### src/rtl/z_core_mem_arbiter.sv
// Two-requester round-robin arbiter in front of the AXI-Lite master's simple memory port.
// Each requester owns a one-entry pending buffer; one downstream transaction is in flight at a time.
module z_core_mem_arbiter #(
  parameter int DATA_WIDTH = 32,
  parameter int ADDR_WIDTH = 32,
  parameter int STRB_WIDTH = DATA_WIDTH / 8
) (
  input  logic                  clk,
  input  logic                  rstn,
  input  logic                  i_m0_req,
  input  logic                  i_m0_wen,
  input  logic [ADDR_WIDTH-1:0] i_m0_addr,
  input  logic [DATA_WIDTH-1:0] i_m0_wdata,
  input  logic [STRB_WIDTH-1:0] i_m0_wstrb,
  output logic [DATA_WIDTH-1:0] o_m0_rdata,
  output logic                  o_m0_ready,
  output logic                  o_m0_busy,
  input  logic                  i_m1_req,
  input  logic                  i_m1_wen,
  input  logic [ADDR_WIDTH-1:0] i_m1_addr,
  input  logic [DATA_WIDTH-1:0] i_m1_wdata,
  input  logic [STRB_WIDTH-1:0] i_m1_wstrb,
  output logic [DATA_WIDTH-1:0] o_m1_rdata,
  output logic                  o_m1_ready,
  output logic                  o_m1_busy,
  output logic                  o_mem_req,
  output logic                  o_mem_wen,
  output logic [ADDR_WIDTH-1:0] o_mem_addr,
  output logic [DATA_WIDTH-1:0] o_mem_wdata,
  output logic [STRB_WIDTH-1:0] o_mem_wstrb,
  input  logic [DATA_WIDTH-1:0] i_mem_rdata,
  input  logic                  i_mem_ready,
  input  logic                  i_mem_busy
);

  typedef enum logic [1:0] {IDLE, ISSUE, WAIT} state_t;

  state_t                       r_state;
  logic                         r_grant;
  logic                         r_lastGrant;
  logic [1:0]                   r_pend;
  logic [1:0]                   r_pWen;
  logic [1:0][ADDR_WIDTH-1:0]   r_pAddr;
  logic [1:0][DATA_WIDTH-1:0]   r_pWdata;
  logic [1:0][STRB_WIDTH-1:0]   r_pWstrb;

  logic [1:0]                   w_req;
  logic [1:0]                   w_wenIn;
  logic [1:0][ADDR_WIDTH-1:0]   w_addrIn;
  logic [1:0][DATA_WIDTH-1:0]   w_wdataIn;
  logic [1:0][STRB_WIDTH-1:0]   w_wstrbIn;
  logic                         w_done;
  logic [1:0]                   w_clr;
  logic                         w_winner;

  assign w_req     = {i_m1_req, i_m0_req};
  assign w_wenIn   = {i_m1_wen, i_m0_wen};
  assign w_addrIn  = {i_m1_addr, i_m0_addr};
  assign w_wdataIn = {i_m1_wdata, i_m0_wdata};
  assign w_wstrbIn = {i_m1_wstrb, i_m0_wstrb};

  assign w_done   = (r_state == WAIT) && i_mem_ready;
  assign w_clr[0] = w_done && !r_grant;
  assign w_clr[1] = w_done && r_grant;

  // With both ports waiting, the one that was not served last goes next.
  assign w_winner = (&r_pend) ? ~r_lastGrant : r_pend[1];

  // A freed slot can be refilled on the very edge that completes its previous request.
  always_ff @(posedge clk) begin
    if (!rstn) begin
      r_pend   <= '0;
      r_pWen   <= '0;
      r_pAddr  <= '0;
      r_pWdata <= '0;
      r_pWstrb <= '0;
    end else begin
      for (int n = 0; n < 2; n++) begin
        if (w_req[n] && (!r_pend[n] || w_clr[n])) begin
          r_pend[n]   <= 1'b1;
          r_pWen[n]   <= w_wenIn[n];
          r_pAddr[n]  <= w_addrIn[n];
          r_pWdata[n] <= w_wdataIn[n];
          r_pWstrb[n] <= w_wstrbIn[n];
        end else if (w_clr[n]) begin
          r_pend[n] <= 1'b0;
        end
      end
    end
  end

  always_ff @(posedge clk) begin
    if (!rstn) begin
      r_state     <= IDLE;
      r_grant     <= 1'b0;
      r_lastGrant <= 1'b1;
      o_mem_req   <= 1'b0;
      o_mem_wen   <= 1'b0;
      o_mem_addr  <= '0;
      o_mem_wdata <= '0;
      o_mem_wstrb <= '0;
    end else begin
      case (r_state)
        IDLE: begin
          if ((|r_pend) && !i_mem_busy) begin
            r_grant     <= w_winner;
            o_mem_req   <= 1'b1;
            o_mem_wen   <= r_pWen[w_winner];
            o_mem_addr  <= r_pAddr[w_winner];
            o_mem_wdata <= r_pWdata[w_winner];
            o_mem_wstrb <= r_pWstrb[w_winner];
            r_state     <= ISSUE;
          end
        end
        ISSUE: begin
          o_mem_req <= 1'b0;
          r_state   <= WAIT;
        end
        WAIT: begin
          if (i_mem_ready) begin
            r_lastGrant <= r_grant;
            r_state     <= IDLE;
          end
        end
        default: begin
          o_mem_req <= 1'b0;
          r_state   <= IDLE;
        end
      endcase
    end
  end

  // Gating with rstn keeps ready/busy quiet for the whole reset window, not just after the edge.
  assign o_m0_ready = rstn && w_done && !r_grant;
  assign o_m1_ready = rstn && w_done && r_grant;
  assign o_m0_busy  = rstn && r_pend[0];
  assign o_m1_busy  = rstn && r_pend[1];
  assign o_m0_rdata = i_mem_rdata;
  assign o_m1_rdata = i_mem_rdata;

endmodule

### config.mk
export PLATFORM = ihp-sg13g2
export DESIGN_NAME = z_core_mem_arbiter
export DESIGN_NICKNAME = d
export VERILOG_FILES = /design/src/rtl/z_core_mem_arbiter.sv
export SDC_FILE = /design/constraint.sdc
export NUM_CORES = 1
export LEC_CHECK = 0
export BUFFER_PORTS_ARGS = -buffer_cell sg13g2_buf_4
export CORE_MARGIN = 20
export CORE_UTILIZATION = 55
export DETAILED_ROUTE_END_ITERATION = 8
export PLACE_DENSITY = 0.89
export SETUP_SLACK_MARGIN = 0.02
export SYNTH_ARGS = -nofsm -noshare
export SYNTH_HDL_FRONTEND = slang
export SYNTH_SLANG_ARGS = --single-unit
### constraint.sdc
create_clock -name clk -period 1.32 [get_ports clk]
set_input_delay 0.132 -clock clk [delete_from_list [all_inputs] [get_ports clk]]
set_output_delay 0.132 -clock clk [all_outputs]
set_load 0.05 [all_outputs]
[After elaboration in Yosys (flattened, before gate mapping)]
Cells that the tools add are included.
Word-level totals
  bits in registers: 214
  latch bits: 0
  RAM bits: 0
  ROM bits: 0
  bits of input ports: 176
  output and inout port bits: 138
  word-level logic and storage cells: 69
  memories: 0
Operators by class
  add/sub/neg operators: 0
  multipliers: 0
  div/mod/pow operators: 0
  magnitude comparators: 1
  eq/ne operators: 4
  shifts and indexed selects: 0
  multiplexer cells: 18
  bitwise operators: 2
  reductions and logical operators: 26
Operators by type and width (number)
  32-bit two-way mux: 4
  1-bit logical AND: 11
  2-bit AND reduction: 5
  1-bit two-way mux: 8
  4-bit two-way mux: 2
  2-bit one-hot mux with 3 select lines: 1
  1-bit zero test: 4
  2-bit two-way mux: 2
  2-bit != test, second input constant: 2
  2-bit nonzero test: 2
  2-bit by 1-bit == test with 1-bit output, second input constant: 1
  2-bit == test, second input constant: 1
  2-bit zero test: 1
  1-bit logical OR: 2
  1-bit by 2-bit less-than comparator with 1-bit output, second input constant: 1
  1-bit inverter: 2
  1-bit one-hot mux with 2 select lines: 1
  2-bit OR reduction: 1

[Logic depth before layout (Yosys ltp)]
Gate-level depths: netlist (run 1).
  word-level depth: 6
  mapped depth: 8
  depth with buffers taken out: 4

[Worst setup path before layout (run 1)]
OpenSTA, ideal clock, no wires.
  path kind: input to output
  from: input rstn
  to: output o_m0_ready
  data arrival time: 0.932 ns
  data required time: 1.188 ns
  setup slack: 0.256 ns
  stages on the path: 4
  path buffers: 2
  cell sequence: buf_4 > inv_1 > buf_1 > nor3_1
On the way
  cells in the longest elaborated chain, start to end: 2
Ends and longest elaborated chain
  start: declaration: line 9  | input logic rstn,
  1-bit logical AND (2 in a row): line 134  | assign o_m0_ready = rstn && w_done && !r_grant;
  end: declaration: line 16  | output logic o_m0_ready,
Every way passes these cells.

[Final worst setup path (run 1)]
  from: register r_state[1]
  to: register r_pAddr[6] (netlist bit)
On the way
  cells in the longest elaborated chain, start to end: 5
Ends and longest elaborated chain
  start: declaration: line 38  | state_t r_state;
  start signal: assignment: line 94  | r_state <= IDLE;
  start signal: assignment: line 112  | r_state <= ISSUE;
  start signal: assignment: line 117  | r_state <= WAIT;
  2-bit == test: line 62  | assign w_done = (r_state == WAIT) && i_mem_ready;
  1-bit logical AND: line 62
  1-bit logical AND: line 63  | assign w_clr[0] = w_done && !r_grant;
  1-bit logical OR: line 79  | if (w_req[n] && (!r_pend[n] || w_clr[n])) begin
  1-bit logical AND: line 79
  end signal: indexed assignment: line 82  | r_pAddr[n] <= w_addrIn[n];
  end: declaration: line 43  | logic [1:0][ADDR_WIDTH-1:0] r_pAddr;
Every way passes these cells.
A chain may end at the register's enable or synchronous reset.

==> impl_metrics.toml, run 1 <==
[placed_design]
place_congestion = 0.5553
io_buffers = 217
place_hpwl_mm = 42.16

[power_and_ir_drop]
sw_frac_of_total_pct = 19.65
clock_power_share_pct = 30.8
seq_power_share_pct = 56.2
power_density_mw_per_mm2 = 583.5
peakVddDrop_v = 0.01246
leakagePower_nw = 816.1
p_sw_w = 0.003339
combPwrFrac_pct = 13.0
p_total_w = 0.01699
intPower_w = 0.01365

[final_layout]
antenna_cells = 0
final_layout_size_suffix_gt1_share_pct = 17.58
final_nets = 2110
area_growth_pct = 33.42

[detailed_routing]
vias = 12130
drt_first_pass_iters = 5
ant_nets = 0
routed_wl_mm = 54.59
post_drt_wl_per_cell_um = 28.23
drc_errors = 0
drtIter0Drc = 877
drt-vias-per-instance = 6.269

[logic_synthesis]
synth_top_cell_by_area = "dfrbpq_1"
avgSynthCellArea_sq_um = 15.93
yosys.cell_count.top_type = "dfrbpq_1"
synth_area_sq_mm = 0.02182
synth.distinct_cells = 22
yosysWarnings = 1
ys_ff_latch = 214
synthTopCellsByArea = "dfrbpq_1 (48%), nand4_1 (10%), a21oi_1 (8.9%)"
synth_top_area_share_pct = 48.04
yosys-top-cells-count = "dfrbpq_1 (214), a21oi_1 (213), nand4_1 (207)"
yosysSeqAreaShare_pct = 48.04
synthCells = 1370
synthFlopType = "dfrbpq_1"

[critical_path]
worstPathRequired_ps = 1480
crit_path_top_delay_cell = "dfrbpq_2"
path_cells = "nand3b_1 > o21ai_1 > buf_2 > buf_8 > buf_2 > nand3_1 > a21oi_1"
start_kind = "register"
slowest_delay_ps = 190
crit_type = "register to register"
cp.buffers_inverters = 3
crit_fanout = 8
cpLargestDelayFamily = "buffers and inverters"
endpoint_kind = "register"
cp.arrival_ps = 1420
critPathMostFrequentCell = "buf_2"

[clocking]
cts_tree = "done"
clock_sinks = 214
numCtsBuffers = 32
h-tree-depth = 2
cts_buffer_depth = 3
clock_latency_ps = 300
clk_pin_slew_ps = 30
root_buffer = "buf_8"

[timing]
clock_skew_ps = 8.326
max_freq_mhz = 789.3
drv_fanout = 0
fin_crit_ps = 1267
fin_tns_setup_ps = 0
rsz0062_at_grt = "yes"
hold_viol = 0
tightest_slew_ps = 232.4
fin_crit_sh_pct = 95.98
finalSetupViolCount = 0
max-slew-margin-rel_pct = 90.73
final_max_slew_viol_count = 0

[grt]
grt_pass1_vias = 11840
grt_util_all_layers_pct = 12.10
antenna_found_initial = 0
grt_max_degree = 9
grt_overflow = 0
grt_pass1_wl_mm = 83.16

[floorplan]
start_util_pct = 56.97
dieHeight_um = 239.2
fp.dieArea_sq_mm = 0.05721
ios = 314
std_cell_rows = 51
coreArea_sq_mm = 0.03831
die_width_um = 239.2
taps = 0

[run_status]
outcome = "finished, final reports clean"

[hold_path]
min-delay-path-class = "input port to register"

[run]
maxCapViolations = 0
routing by layer:
| metal | track usage [%] | part of all wire (%) | wire [um] |
|---|---|---|---|
| Metal4 | 0.8441 | 6.2 | 3366 |
| Metal3 | 17.13 | 40 | 21850 |
| Metal5 | 0 | 0.097 | 53 |
| Metal2 | 32.18 | 54 | 29320 |
power by group through the flow:
stage               clock network, W  registers [W]  logic (W)
global route                 0.00546        0.00958    0.00237
global placement                   0        0.00960    0.00195
detailed placement                 0        0.00962    0.00202
finish                       0.00523        0.00956    0.00220
CTS                          0.00523        0.00955    0.00212
floorplan                          0        0.00983    0.00116
registers in the layout, indices dropped and copies added, names as in the netlist:
name	cells
r_grant	1
o_mem_wstrb	4
r_pAddr	64
r_pWstrb	8
r_lastGrant	1
r_pWen	2
r_state	2
o_mem_wdata	32
r_pend	2
o_mem_req	1
r_pWdata	64
o_mem_wen	1
o_mem_addr	32
tightest hold or removal path, cell delays in order:
cell     delay (ps)
buf_4            60
nand3_1          30
a21oi_1          50
per-stage QoR:
step | utilization (%) | cell area (sq um) | cells | hold slack [ps] | setup WS (ps)
final | 76.01 | 29120 | 1934 | 16.86 | 53.03
after global placement | 69.55 | 26640 | 1839 | 264.3 | 52.94
after CTS | 75.14 | 28790 | 1921 | 1.276 | 9.014
after detailed placement | 69.61 | 26670 | 1842 | 264.3 | -14.85
after global routing | 76.01 | 29120 | 1934 | 1.833 | -50.84
after floorplan | - | 23370 | 1583 | 241.2 | 256.3
worst paths after layout:
check                            start                            to  slack (ps)  cells past startpoint
max            r_state[1]$_SDFFE_PN0P_       r_pAddr[6]$_SDFFE_PN0P_          50                      7
min                       i_m0_addr[0]       r_pAddr[0]$_SDFFE_PN0P_          20                      3
max reg2reg    r_state[1]$_SDFFE_PN0P_       r_pAddr[6]$_SDFFE_PN0P_          50                      7
min reg2reg  r_pWdata[25]$_SDFFE_PN0P_  o_mem_wdata[25]$_SDFFE_PN0P_         290                      2
cell families (layout without fill, tap and decap cells):
logic type,after synthesis,in the layout,share of synthesized area [%]
compound gates,352,352,15.78
buf+inv,296,647,11.67
flops,214,214,48.04
other cells,1,214,0.03326
simple gates,507,507,24.48
timing repair:
| item | CTS | global route |
|---|---|---|
| gates resized for setup | 7 | 40 |
| hold buffers | 42 | 10 |
| hold endpoints to repair | 42 | 10 |
| endpoints found under the setup margin | 22 | 154 |
| setup buffers | 3 | 3 |
| pin swaps | 2 | 7 |
placed cells by master (no fill, tap or decap):
cell type | synthesis | final
inv_1 | 72 | 72
nand2_1 | 74 | 74
a21o_1 | 69 | 69
nor3_1 | 4 | 2
buf_4 | 5 | 225
nor2_2 | 0 | 1
a21oi_2 | 0 | 1
dfrbpq_2 | 0 | 1
buf_2 | 35 | 53
nand3b_1 | 139 | 139
nor2_1 | 6 | 5
nand2b_1 | 1 | 1
buf_16 | 7 | 28
inv_2 | 0 | 1
or2_2 | 0 | 1
dfrbpq_1 | 214 | 213
buf_8 | 10 | 26
nor4_2 | 0 | 1
buf_1 | 167 | 190
nand4_1 | 207 | 207
and2_1 | 4 | 4
a21oi_1 | 213 | 212
nand3_1 | 69 | 69
or4_1 | 1 | 1
tiehi | 1 | 214
o21ai_1 | 70 | 70
dlygate4sd3_1 | 0 | 52
nor3_2 | 0 | 2
final cells by class:
type | count | area, sq um
timing repair buffer | 541 | 6470
multi-input combinational | 859 | 8822
inverter | 72 | 391.9
clock buffer | 33 | 1388
clock inverter | 1 | 7.258
tie | 214 | 1553
fill | 1549 | 9192
sequential | 214 | 10490
No activity file was read; power rests on OpenSTA's default activity.
==> run 2, diff against run 1 <==
--- a/config.mk
+++ b/config.mk
@@ -5,11 +5,11 @@
 export SDC_FILE = /design/constraint.sdc
 export NUM_CORES = 1
 export LEC_CHECK = 0
-export BUFFER_PORTS_ARGS = -buffer_cell sg13g2_buf_4
 export CORE_MARGIN = 20
-export CORE_UTILIZATION = 55
+export CORE_UTILIZATION = 57
 export DETAILED_ROUTE_END_ITERATION = 8
-export PLACE_DENSITY = 0.89
+export DONT_BUFFER_PORTS = 1
+export PLACE_DENSITY = 0.82
 export SETUP_SLACK_MARGIN = 0.02
 export SYNTH_ARGS = -nofsm -noshare
 export SYNTH_HDL_FRONTEND = slang
==> run 2 against run 1 <==
Net effect:
- the flow now finishes with violations (negative hold slack)
- via count fell by 4.1%
- non-clock buffer count shrank 222
- highest routed layer unchanged
- combinational power down 33%
- critical endpoint is now r_pWdata[3]$_SDFFE_PN0P_
- maximum frequency down 4.0%
- critical path depth grew 3
- clock skew fell by 0.72 ps
==> impl_metrics.toml, run 2 (synthesis results as in run 1) <==
[timing]
fin_crit_sh_pct = 99.94
tightest_slew_ps = 349.2
max_freq_mhz = 758.0
rsz0062_at_grt = "yes"
final_max_slew_viol_count = 0
drv_fanout = 0
hold_ws_ps = -45.47
fin_tns_setup_ps = 0
fin_crit_ps = 1319
max-slew-margin-rel_pct = 86.07
hold_viol = 11
clock_skew_ps = 7.604
finalSetupViolCount = 0
layout_setup_ws_ps = 0.7641

[clocking]
h-tree-depth = 2
numCtsBuffers = 32
cts_buffer_depth = 3
root_buffer = "buf_8"
clk_pin_slew_ps = 30
clock_latency_ps = 300
cts_tree = "done"
clock_sinks = 214

[placed_design]
place_hpwl_mm = 35.28
place_congestion = 0.5516
dp_slack_ps = -112.0
io_buffers = 0
dp_cells = 1527

[power_and_ir_drop]
seq_power_share_pct = 59.5
clock_power_share_pct = 31.6
p_sw_w = 0.003151
peakVddDrop_v = 0.009490
leakagePower_nw = 890.3
intPower_w = 0.01343
combPwrFrac_pct = 8.9
sw_frac_of_total_pct = 19.00
power_density_mw_per_mm2 = 617.2

[detailed_routing]
drt_first_pass_iters = 5
dr_wl_metal3_mm = 21.69
ant_nets = 0
route.metal4.wl_mm = 4.102
drc_errors = 0
drtIter0Drc = 1084
vias = 11630
drt-vias-per-instance = 6.790
post_drt_wl_per_cell_um = 31.67
wl_metal2_mm = 28.37
routed_wl_mm = 54.22

[grt]
grt_pass1_wl_mm = 79.24
grt_overflow = 0
grt_pass1_vias = 10990
antenna_found_initial = 2
grt_util_all_layers_pct = 12.16
grt_max_degree = 281

[critical_path]
path_cells = "nand3b_1 > buf_1 > o21ai_1 > buf_4 > buf_8 > buf_16 > buf_8 > buf_8 > nand3_1 > a21oi_1"
crit_path_top_delay_cell = "dfrbpq_1"
start_kind = "register"
endpoint_kind = "register"
cp.arrival_ps = 1480
worstPathRequired_ps = 1480
reg2reg_slack_ps = 0.8
crit_type = "register to register"
critPathMostFrequentCell = "buf_8"
crit_fanout = 7
slowest_delay_ps = 170

[floorplan]
ios = 314
std_cell_rows = 51
taps = 0
die_width_um = 235.7
dieHeight_um = 235.7
coreArea_sq_mm = 0.03766
fp.dieArea_sq_mm = 0.05554
start_util_pct = 57.95

[final_layout]
final_nets = 1888
antenna_cells = 0
area_growth_pct = 23.08
fin_util_pct = 71.32
final_cell_mix = "dfrbpq_1 (214), tiehi (214), nand4_1 (207), a21oi_1 (207), nand3b_1 (139)"
reg_top3 = "r_pAddr (64), r_pWdata (64)"
final_layout_size_suffix_gt1_share_pct = 7.535
n_fill_cell = 1571
fin_cells = 1712

[run]
maxCapViolations = 0

[run_status]
outcome = "complete, but fails checks"
violations = "negative hold slack"

[hold_path]
min-delay-path-class = "input port to register"
==> run 2: cell types whose count changed in the layout (fill, tap and decap cells not counted), moves of 2 or more <==
cell	before	now
nor3_2	2	0
a21oi_2	1	6
nor3_1	2	4
a21oi_1	212	207
dlygate4sd3_1	52	134
buf_1	190	100
buf_4	225	18
buf_2	53	43
buf_16	28	31
==> run 2: power by group through the flow <==
stage / clock network, W / logic (W) / registers (W)
after global placement: 0 / 0.00101 / 0.00992
after floorplan: 0 / 0.00116 / 0.00983
final: 0.00524 / 0.00148 / 0.00986
after detailed placement: 0 / 0.00104 / 0.00993
after CTS: 0.00527 / 0.00133 / 0.00986
after global routing: 0.00551 / 0.00161 / 0.00990
==> run 2: critical path, delay by kind of cell (launching register included) <==
family          cells  cell delay, ps
compound gates      2             230
flops               1             170
simple gates        2             240
buf+inv             6             540
==> run 2: worst paths after layout <==
kind                                                     to                     start  cells past startpoint
worst max register to register     r_pWdata[3]$_SDFFE_PN0P_   r_state[0]$_SDFFE_PN0P_                     10
worst min-delay path            o_mem_wdata[4]$_SDFFE_PN0P_                      rstn                      2
worst min register to register  o_mem_wdata[4]$_SDFFE_PN0P_  r_pWdata[4]$_SDFFE_PN0P_                      2
worst max-delay path               r_pWdata[3]$_SDFFE_PN0P_   r_state[0]$_SDFFE_PN0P_                     10
==> run 2: layout make-up <==
cell class	count	area [sq um]	area share, %
Clock buffer	33	1388	5.168
Clock inverter	1	7.258	0.02702
Inverter	72	397.4	1.479
Multi-Input combinational cell	859	8834	32.89
Sequential cell	214	10480	39.03
Tie cell	214	1553	5.782
Timing Repair Buffer	319	4197	15.62
==> run 2: stage by stage <==
| stage | power, W | instance area (sq um) |
|---|---|---|
| 2_1_floorplan | 0.01099 | 23370 |
| 3_3_place_gp | 0.01093 | 22700 |
| 3_5_place_dp | 0.01098 | 22730 |
| 4_1_cts | 0.01646 | 26300 |
| 5_1_grt | 0.01702 | 26860 |
| 6_report | 0.01658 | 26860 |
==> run 2: layer usage <==
metal	GRT usage [%]	part of all wire, %	vias up
Metal1	-	-	5513
Metal2	32.37	52	5422
Metal3	17.17	40	677
Metal4	0.9024	7.6	13
Metal5	0	0.11	-
==> run 2: timing repair <==
item | in CTS | in global routing
endpoints found under the hold margin | 128 | 6
setup endpoints to repair | 52 | 175
gates resized for setup | 14 | 65
pin swaps | 1 | 24
hold buffers | 128 | 6
gates cloned | 0 | 0
setup buffers | 5 | 11
==> run 3, diff against run 2 <==
--- a/config.mk
+++ b/config.mk
@@ -5,11 +5,14 @@
 export SDC_FILE = /design/constraint.sdc
 export NUM_CORES = 1
 export LEC_CHECK = 0
+export CELL_PAD_IN_SITES_DETAIL_PLACEMENT = 1
+export CELL_PAD_IN_SITES_GLOBAL_PLACEMENT = 2
 export CORE_MARGIN = 20
-export CORE_UTILIZATION = 57
+export CORE_UTILIZATION = 40
 export DETAILED_ROUTE_END_ITERATION = 8
 export DONT_BUFFER_PORTS = 1
-export PLACE_DENSITY = 0.82
+export MAX_ROUTING_LAYER = Metal4
+export PLACE_DENSITY = 0.88
 export SETUP_SLACK_MARGIN = 0.02
 export SYNTH_ARGS = -nofsm -noshare
 export SYNTH_HDL_FRONTEND = slang
==> run 3 against run 2 <==
Net effect:
- clock power is 1% higher
- the flow still finishes with violations (negative hold slack)
- final cell count is 0.12% lower
- global-route usage is 1.1 points higher
- highest routed layer is now Metal4
- critical path depth is 2 lower
- first-iteration DRC count is 49% lower
- core utilization is 22 points lower
- sequential power hardly changed
- critical endpoint is now r_pAddr[5]$_SDFFE_PN0P_
- total power hardly changed
- maximum frequency is 7.7% higher
- setup slack better by 94 ps
- combinational power is 4% lower
- final area is 0.94% lower
==> impl_metrics.toml, run 3 (synthesis results as in run 1) <==
[run_status]
outcome = "complete, but fails checks"
violations = "negative hold slack"

[power_and_ir_drop]
peakVddDrop_v = 0.01036
p_total_w = 0.01658
leakagePower_nw = 1707
power_density_mw_per_mm2 = 623.0

[critical_path]
crit_type = "register to register"
worstPathRequired_ps = 1500
cpLargestDelayFamily = "buffers and inverters"
reg2reg_slack_ps = 90
reg2reg_to = "r_pAddr[5]$_SDFFE_PN0P_"
endpoint_kind = "register"
slowest_delay_ps = 180
timing.rr.start = "r_state[1]$_SDFFE_PN0P_"
start_kind = "register"
r2r_cells = 8
crit_path_top_delay_cell = "dfrbpq_1"
critPathMostFrequentCell = "buf_8"
cp.arrival_ps = 1400
crit_fanout = 8
path_cells = "nand3b_1 > o21ai_1 > buf_4 > buf_8 > buf_8 > buf_2 > a21o_1 > a21oi_1"
cp.buffers_inverters = 4

[placed_design]
dp_cells = 1525
io_buffers = 0
place_hpwl_mm = 39.73
place_congestion = 0.6666

[grt]
grt_overflow = 0
antenna_found_initial = 2
grt_util_all_layers_pct = 13.30
grt_pass1_vias = 11140
grt_pass1_wl_mm = 84.32
grt_max_degree = 273

[clocking]
root_buffer = "buf_8"
clock_sinks = 214
cts_tree = "done"
clock_latency_ps = 310
numCtsBuffers = 32
h-tree-depth = 2
clk_pin_slew_ps = 30
cts_buffer_depth = 3

[detailed_routing]
drt-vias-per-instance = 6.403
drt_first_pass_iters = 4
vias = 10950
wl_metal2_mm = 31.93
routed_wl_mm = 57.19
drtIter0Drc = 556
route.metal4.wl_mm = 1.102
drc_errors = 0
post_drt_wl_per_cell_um = 33.44
ant_nets = 0
dr_wl_metal3_mm = 24.15

[timing]
finalSetupViolCount = 0
tightest_slew_ps = 286.1
max_freq_mhz = 816.2
max-slew-margin-rel_pct = 88.59
rsz0062_at_grt = "yes"
fin_crit_ps = 1225
final_max_slew_viol_count = 0
hold_ws_ps = -41.44
fin_crit_sh_pct = 92.82
hold_viol = 25
drv_fanout = 0
clock_skew_ps = 8.846

[floorplan]
start_util_pct = 40.57
taps = 0
ios = 314
std_cell_rows = 61
coreArea_sq_mm = 0.05379
die_width_um = 273.6
dieHeight_um = 273.6
fp.dieArea_sq_mm = 0.07485

[final_layout]
final_cell_mix = "dfrbpq_1 (214), tiehi (214), a21oi_1 (212), nand4_1 (207), dlygate4sd3_1 (142)"
area_growth_pct = 21.92
reg_top3 = "r_pAddr (64), r_pWdata (64)"
fin_cells = 1710
final_layout_size_suffix_gt1_share_pct = 5.920
final_nets = 1882

[run]
maxCapViolations = 0

[hold_path]
worstHoldStart = "rstn"
min-delay-path-class = "input port to register"
hold_depth = 2
hold-path-endpoint = "o_mem_wdata[18]$_SDFFE_PN0P_"
run 3: how the worst max path moves through the flow:
stage / from / to / slack (ps) / depth (start not counted)
after CTS: r_state[1]$_SDFFE_PN0P_ / r_pAddr[25]$_SDFFE_PN0P_ / 20 / 8
after global placement: r_state[0]$_SDFFE_PN0P_ / r_pWstrb[4]$_SDFFE_PN0P_ / 80 / 7
after global routing: r_pend[1]$_SDFFE_PN0P_ / o_m1_busy / 1 / 4
final: r_state[1]$_SDFFE_PN0P_ / r_pAddr[5]$_SDFFE_PN0P_ / 90 / 8
after detailed placement: r_state[1]$_SDFFE_PN0P_ / r_pWdata[33]$_SDFFE_PN0P_ / -10 / 7
after floorplan: rstn / o_m0_ready / 260 / 4
run 3: through the flow:
| step | cell area [sq um] | setup WS [ps] | setup TNS (ps) | util [%] |
|---|---|---|---|---|
| 6_report | 26610 | 94.84 | 0 | 49.47 |
| 5_1_grt | 26590 | 1.016 | 0 | 49.43 |
| 4_1_cts | 26400 | 20.63 | 0 | 49.08 |
| 3_5_place_dp | 22750 | -11.88 | -11.88 | 42.29 |
| 3_3_place_gp | 22720 | 75.80 | 0 | 42.25 |
| 2_1_floorplan | 23370 | 256.3 | 0 | - |
run 3: final cells by class:
class / instances / area, sq um
antenna: 4 / 21.77
multi-input combinational: 859 / 8794
sequential: 214 / 10480
inverter: 72 / 391.9
tie: 214 / 1553
clock inverter: 1 / 7.258
fill: 3590 / 27180
clock buffer: 33 / 1388
timing repair buffer: 313 / 3968
run 3: routing by layer:
metal	vias to the layer above	share of wire [%]	global-route usage [%]
Metal5	-	0	-
Metal4	0	1.9	0.09257
Metal3	194	42	14.49
Metal2	5238	56	25.02
Metal1	5517	-	-
run 3: repair_timing:
item / CTS / global route
pin swaps: 0 / 3
gates resized for setup: 2 / 20
hold buffers: 138 / 4
setup buffers: 0 / 2
endpoints found under the hold margin: 137 / 9
setup endpoints to repair: 11 / 92
run 3: where the power goes:
part	switching, W	internal, W	total [W]
registers	0.000515	0.00935	0.00986
logic	0.000731	0.000690	0.00142
clock network	0.00195	0.00335	0.00529
